`config.mk`:
```
export PLATFORM = ihp-sg13g2
export DESIGN_NAME = ram16k_dma
export DESIGN_NICKNAME = d
export VERILOG_FILES = /design/src/rtl/ram16k_dma.sv
export SDC_FILE = /design/constraint.sdc
export NUM_CORES = 1
export LEC_CHECK = 0
export BUFFER_PORTS_ARGS = -buffer_cell sg13g2_buf_2
export CAP_MARGIN = 30
export CORE_MARGIN = 20
export CORE_UTILIZATION = 60
export DETAILED_ROUTE_END_ITERATION = 10
export MAX_ROUTING_LAYER = Metal4
export PLACE_DENSITY = 0.95
export SYNTH_ARGS = -nofsm -noshare
export SYNTH_HDL_FRONTEND = slang
export SYNTH_SLANG_ARGS = --single-unit
```
`constraint.sdc`:
```
create_clock -name clk -period 2.2 [get_ports clk]
set_input_delay 0.33 -clock clk [delete_from_list [all_inputs] [get_ports clk]]
set_output_delay 0.33 -clock clk [all_outputs]
set_load 0.005 [all_outputs]
```
`src/rtl/ram16k_dma.sv`:
```
// Single-channel block-copy / block-fill initiator driving a RAM16k port.
// All RAM-side outputs are registered; they are decoded from the next state.
module ram16k_dma #(
  parameter int ADDR_W = 15,
  parameter int DATA_W = 16,
  parameter int LEN_W  = 16
) (
  input  logic              clk,
  input  logic              rst_n,
  input  logic              start,
  input  logic              mode,
  input  logic [ADDR_W-1:0] src_addr,
  input  logic [ADDR_W-1:0] dst_addr,
  input  logic [LEN_W-1:0]  len,
  input  logic [DATA_W-1:0] fill_val,
  output logic              busy,
  output logic              done,
  output logic [LEN_W-1:0]  count,
  output logic [ADDR_W-1:0] mem_addr,
  output logic [DATA_W-1:0] mem_in,
  output logic              mem_ld,
  input  logic [DATA_W-1:0] mem_out
);

  typedef enum logic [2:0] {IDLE, RD_A, RD_C, WR, FIN} state_t;

  localparam logic [ADDR_W-1:0] A_ONE = ADDR_W'(1);
  localparam logic [LEN_W-1:0]  L_ONE = LEN_W'(1);

  state_t              state_q, state_d;
  logic                mode_q, mode_d;
  logic [ADDR_W-1:0]   src_q, src_d, dst_q, dst_d;
  logic [LEN_W-1:0]    rem_q, rem_d, count_q, count_d;
  logic [DATA_W-1:0]   fill_q, fill_d, data_q, data_d;
  logic                busy_q, busy_d, done_q, done_d, mem_ld_q, mem_ld_d;
  logic [ADDR_W-1:0]   mem_addr_q, mem_addr_d;
  logic [DATA_W-1:0]   mem_in_q, mem_in_d;

  always_comb begin
    state_d = state_q;
    mode_d  = mode_q;
    src_d   = src_q;
    dst_d   = dst_q;
    rem_d   = rem_q;
    count_d = count_q;
    fill_d  = fill_q;
    data_d  = data_q;
    unique case (state_q)
      IDLE: if (start) begin
        mode_d  = mode;
        src_d   = src_addr;
        dst_d   = dst_addr;
        rem_d   = len;
        fill_d  = fill_val;
        count_d = '0;
        if (len == '0) state_d = FIN;
        else           state_d = mode ? WR : RD_A;
      end
      RD_A: state_d = RD_C;
      RD_C: begin
        data_d  = mem_out;
        state_d = WR;
      end
      WR: begin
        count_d = count_q + L_ONE;
        dst_d   = dst_q + A_ONE;
        rem_d   = rem_q - L_ONE;
        if (!mode_q) src_d = src_q + A_ONE;
        if (rem_q == L_ONE) state_d = FIN;
        else                state_d = mode_q ? WR : RD_A;
      end
      FIN:     state_d = IDLE;
      default: state_d = IDLE;
    endcase

    // Outputs for the cycle we are about to enter, so the port is glitch-free.
    busy_d     = (state_d == RD_A) || (state_d == RD_C) || (state_d == WR);
    done_d     = (state_d == FIN);
    mem_ld_d   = (state_d == WR);
    mem_addr_d = '0;
    mem_in_d   = '0;
    if (state_d == RD_A || state_d == RD_C) begin
      mem_addr_d = src_d;
    end else if (state_d == WR) begin
      mem_addr_d = dst_d;
      mem_in_d   = mode_d ? fill_d : data_d;
    end
  end

  always_ff @(posedge clk) begin
    if (!rst_n) begin
      state_q    <= IDLE;
      mode_q     <= 1'b0;
      src_q      <= '0;
      dst_q      <= '0;
      rem_q      <= '0;
      count_q    <= '0;
      fill_q     <= '0;
      data_q     <= '0;
      busy_q     <= 1'b0;
      done_q     <= 1'b0;
      mem_ld_q   <= 1'b0;
      mem_addr_q <= '0;
      mem_in_q   <= '0;
    end else begin
      state_q    <= state_d;
      mode_q     <= mode_d;
      src_q      <= src_d;
      dst_q      <= dst_d;
      rem_q      <= rem_d;
      count_q    <= count_d;
      fill_q     <= fill_d;
      data_q     <= data_d;
      busy_q     <= busy_d;
      done_q     <= done_d;
      mem_ld_q   <= mem_ld_d;
      mem_addr_q <= mem_addr_d;
      mem_in_q   <= mem_in_d;
    end
  end

  assign busy     = busy_q;
  assign done     = done_q;
  assign count    = count_q;
  assign mem_ld   = mem_ld_q;
  assign mem_addr = mem_addr_q;
  assign mem_in   = mem_in_q;

endmodule
```
==> results_dict.tcl <==
set metrics [dict create \
    status "complete, but fails checks" \
    violations "fanout limit" \
    synth_area_leaders "dfrbpq_1 (51%), mux2_1 (5.5%), nor2_1 (5.4%)" \
    via_count 6314 \
    dp_cells 1012 \
    yosys.area.top_type_share_pct 51.3 \
    io_pins 132 \
    yosys.area.top_type "dfrbpq_1" \
    wl_per_cell_um 25.4 \
    multiInputGateArea_um2 5310 \
    yosys_warnings 1 \
    postSynthAreaPerCell_um2 16.7 \
    cp-end-kind "flip-flop" \
    p_per_area_nw_per_um2 482 \
    rsz0062_at_grt "false" \
    area_delta_synth_final_pct 27.8 \
    finalSetupViolations 0 \
    period_share_pct 82.0 \
    slew_violations 0 \
    clock_sinks 131 \
    setup_tns_ns 0 \
    gp_congestion 0.654 \
    grt_pass1_vias 6285 \
    die_y_um 184 \
    die_x_um 184 \
    cap_violations 0 \
    hold_path_end "rem_q[15]" \
    port_buffers 131 \
    hold_violations 0 \
    critPathKind "flip-flop to flip-flop" \
    post_cts_resized 0 \
    fin_skew_ns 0.00799 \
    synth_seq_area_share_pct 51.3 \
    fillers 791 \
    cts-buffers-inserted 49 \
    antenna_found_initial 0 \
    drc_errors 0 \
    cts_tree "built" \
    max_freq_ghz 0.554 \
    path_max_fanout 8 \
    post-cts-setup-buffers 0 \
    slew_headroom_pct 84.8 \
    finalCriticalPeriod_ns 1.80 \
    firstDrtPassIters 4 \
    htree_levels 5 \
    initial_core_util_pct 62.1 \
    crit_top_cell "nor2_1" \
    drv_fanout 1 \
    worstPathArrival_ns 2.04 \
    r2r_start "state_q[1]" \
    synth_commonest_cells "dfrbpq_1 (131), nor2_1 (93), and2_1 (57)" \
    clock_latency_ns 0.36 \
    worst_slew_pin_slew_ns 0.382 \
    synth_cell_types 37 \
    clkTransAtPathRegs_ns 0.03 \
    cp_top_family "simple AND/OR/NAND/NOR gates" \
    syn_inst 748 \
    grt.total_usage_pct 14.7 \
    die_area_um2 34000 \
    ys_ff_latch 131 \
    cpPeakStageDelay_ns 0.37 \
    cts-root-buf "buf_8" \
    nNetsFinal 1145 \
    viasPerCell 5.93 \
    cp_num_buf_inv 1 \
    synth_area_um2 12500 \
    reg2regPathDepth 7 \
    drive_above_1_share_pct 18.0 \
    grt_overflow 0 \
    grt_pass1_wl_mm 41.7 \
    drt_iter0_drc 437 \
    seq_area_um2 6420 \
    min_from "len[15]" \
    core_um2 20100 \
    grt_max_degree 17 \
    min_path_type "primary input to flip-flop" \
    place_hpwl_mm 20.6 \
    vdd_ir_drop_max_v 0.00985 \
    leakagePower_nw 378 \
    ant_nets 0 \
    synth-main-ff-cell "dfrbpq_1" \
    min_path_cells 3 \
    r2r_slack_ns 0.40 \
    start_kind "flip-flop" \
    critPathSlowestCell "nand3b_1" \
    n_antenna_cell 0 \
    regToRegEndpoint "count[8]" \
    synth.most_common_cell "dfrbpq_1" \
    ctsHoldBuffers 0 \
    path_cells "nand3b_1 > buf_1 > nor3_2 > nand4_1 > nor2_1 > mux2_1 > nor2_1" \
    taps 0 \
    postRouteWirelength_mm 27.1 \
    max-clock-path-buffers 3 \
    fin_cells 1064 \
    rows 37 \
    required_ns 2.43 \
]
## registers in the layout (all words and copies together), names as in the netlist
signal,flops
count,16
data_q,16
fill_q,16
mem_in,16
rem_q,16
dst_q,15
mem_addr,15
src_q,15
state_q,3
busy,1
mem_ld,1
mode_q,1
## final cells by class
type / count / area share (%)
multi-input cells: 528 / 33.2
repair buffers: 188 / 10.0
tie cells: 131 / 5.95
clock buffers: 49 / 9.41
inverters: 34 / 1.19
flip-flops and latches: 131 / 40.1
clock inverters: 3 / 0.102
## power breakdown
group | total [mW] | internal [mW] | switching, mW
combinational | 1.01 | 0.428 | 0.584
clock | 3.03 | 2.15 | 0.871
sequential | 3.68 | 3.57 | 0.103
## cell usage in the layout, fill, tap and decap left out
master and instances:
a21o_1 14, a21oi_1 40, a21oi_2 1, a221oi_1 12, a22oi_1 22, and2_1 57, and3_1 9, and4_1 4
buf_1 55, buf_16 16, buf_2 133, buf_8 33, dfrbpq_1 131, inv_1 36, inv_4 1, mux2_1 38
nand2_1 36, nand2_2 1, nand2b_1 12, nand3_1 27, nand3b_1 11, nand4_1 17, nor2_1 93, nor2_2 2
nor2b_1 7, nor3_1 42, nor3_2 1, nor4_1 8, nor4_2 3, o21ai_1 52, or2_1 7, or2_2 1
or3_1 4, or4_1 4, tiehi 131, xnor2_1 1, xor2_1 2
## worst max path at each step
stage,start,endpoint,depth (start not counted)
floorplan,len[11],mem_in[14],9
finish,state_q[1],count[8],7
global route,state_q[1],count[8],7
global placement,len[11],mem_addr[14],9
CTS,state_q[1],count[8],7
detailed placement,len[6],mem_addr[14],9
## layer usage
metal | GRT usage (%) | wire [µm]
Metal5 | - | 0
Metal4 | 0.333 | 1540
Metal3 | 14.8 | 10700
Metal2 | 28.9 | 14800
## cells by family after synthesis
kind of cell / share of synthesized area, %
buffers and inverters: 6.26
xor gates and xnor gates: 0.348
DFF: 51.3
other: 0.0580
AOI/OAI and AO/OA: 11.5
muxes: 5.51
and+or+nand+nor: 25.0
## stage by stage
stage | util, % | hold slack, ns | area, µm² | power [mW] | setup WS, ns
final | 79.4 | 0.156 | 16000 | 7.72 | 0.396
after global routing | 79.4 | 0.148 | 16000 | 7.97 | 0.256
after CTS | 79.4 | 0.144 | 16000 | 7.72 | 0.417
after detailed placement | 71.9 | 0.292 | 14500 | 4.68 | 0.365
after global placement | 71.9 | 0.289 | 14500 | 4.65 | 0.431
after floorplan | - | 0.278 | 13500 | 4.40 | 0.789
## worst reg2reg max path, delay by kind of cell, from the launching register on
family                 cells  stage delay (ns)
buffers and inverters      1             0.22
and+or+nand+nor            5             1.02
DFF                        1             0.25
muxes                      1             0.18
Note: power is estimated with default switching activity, not from simulation.
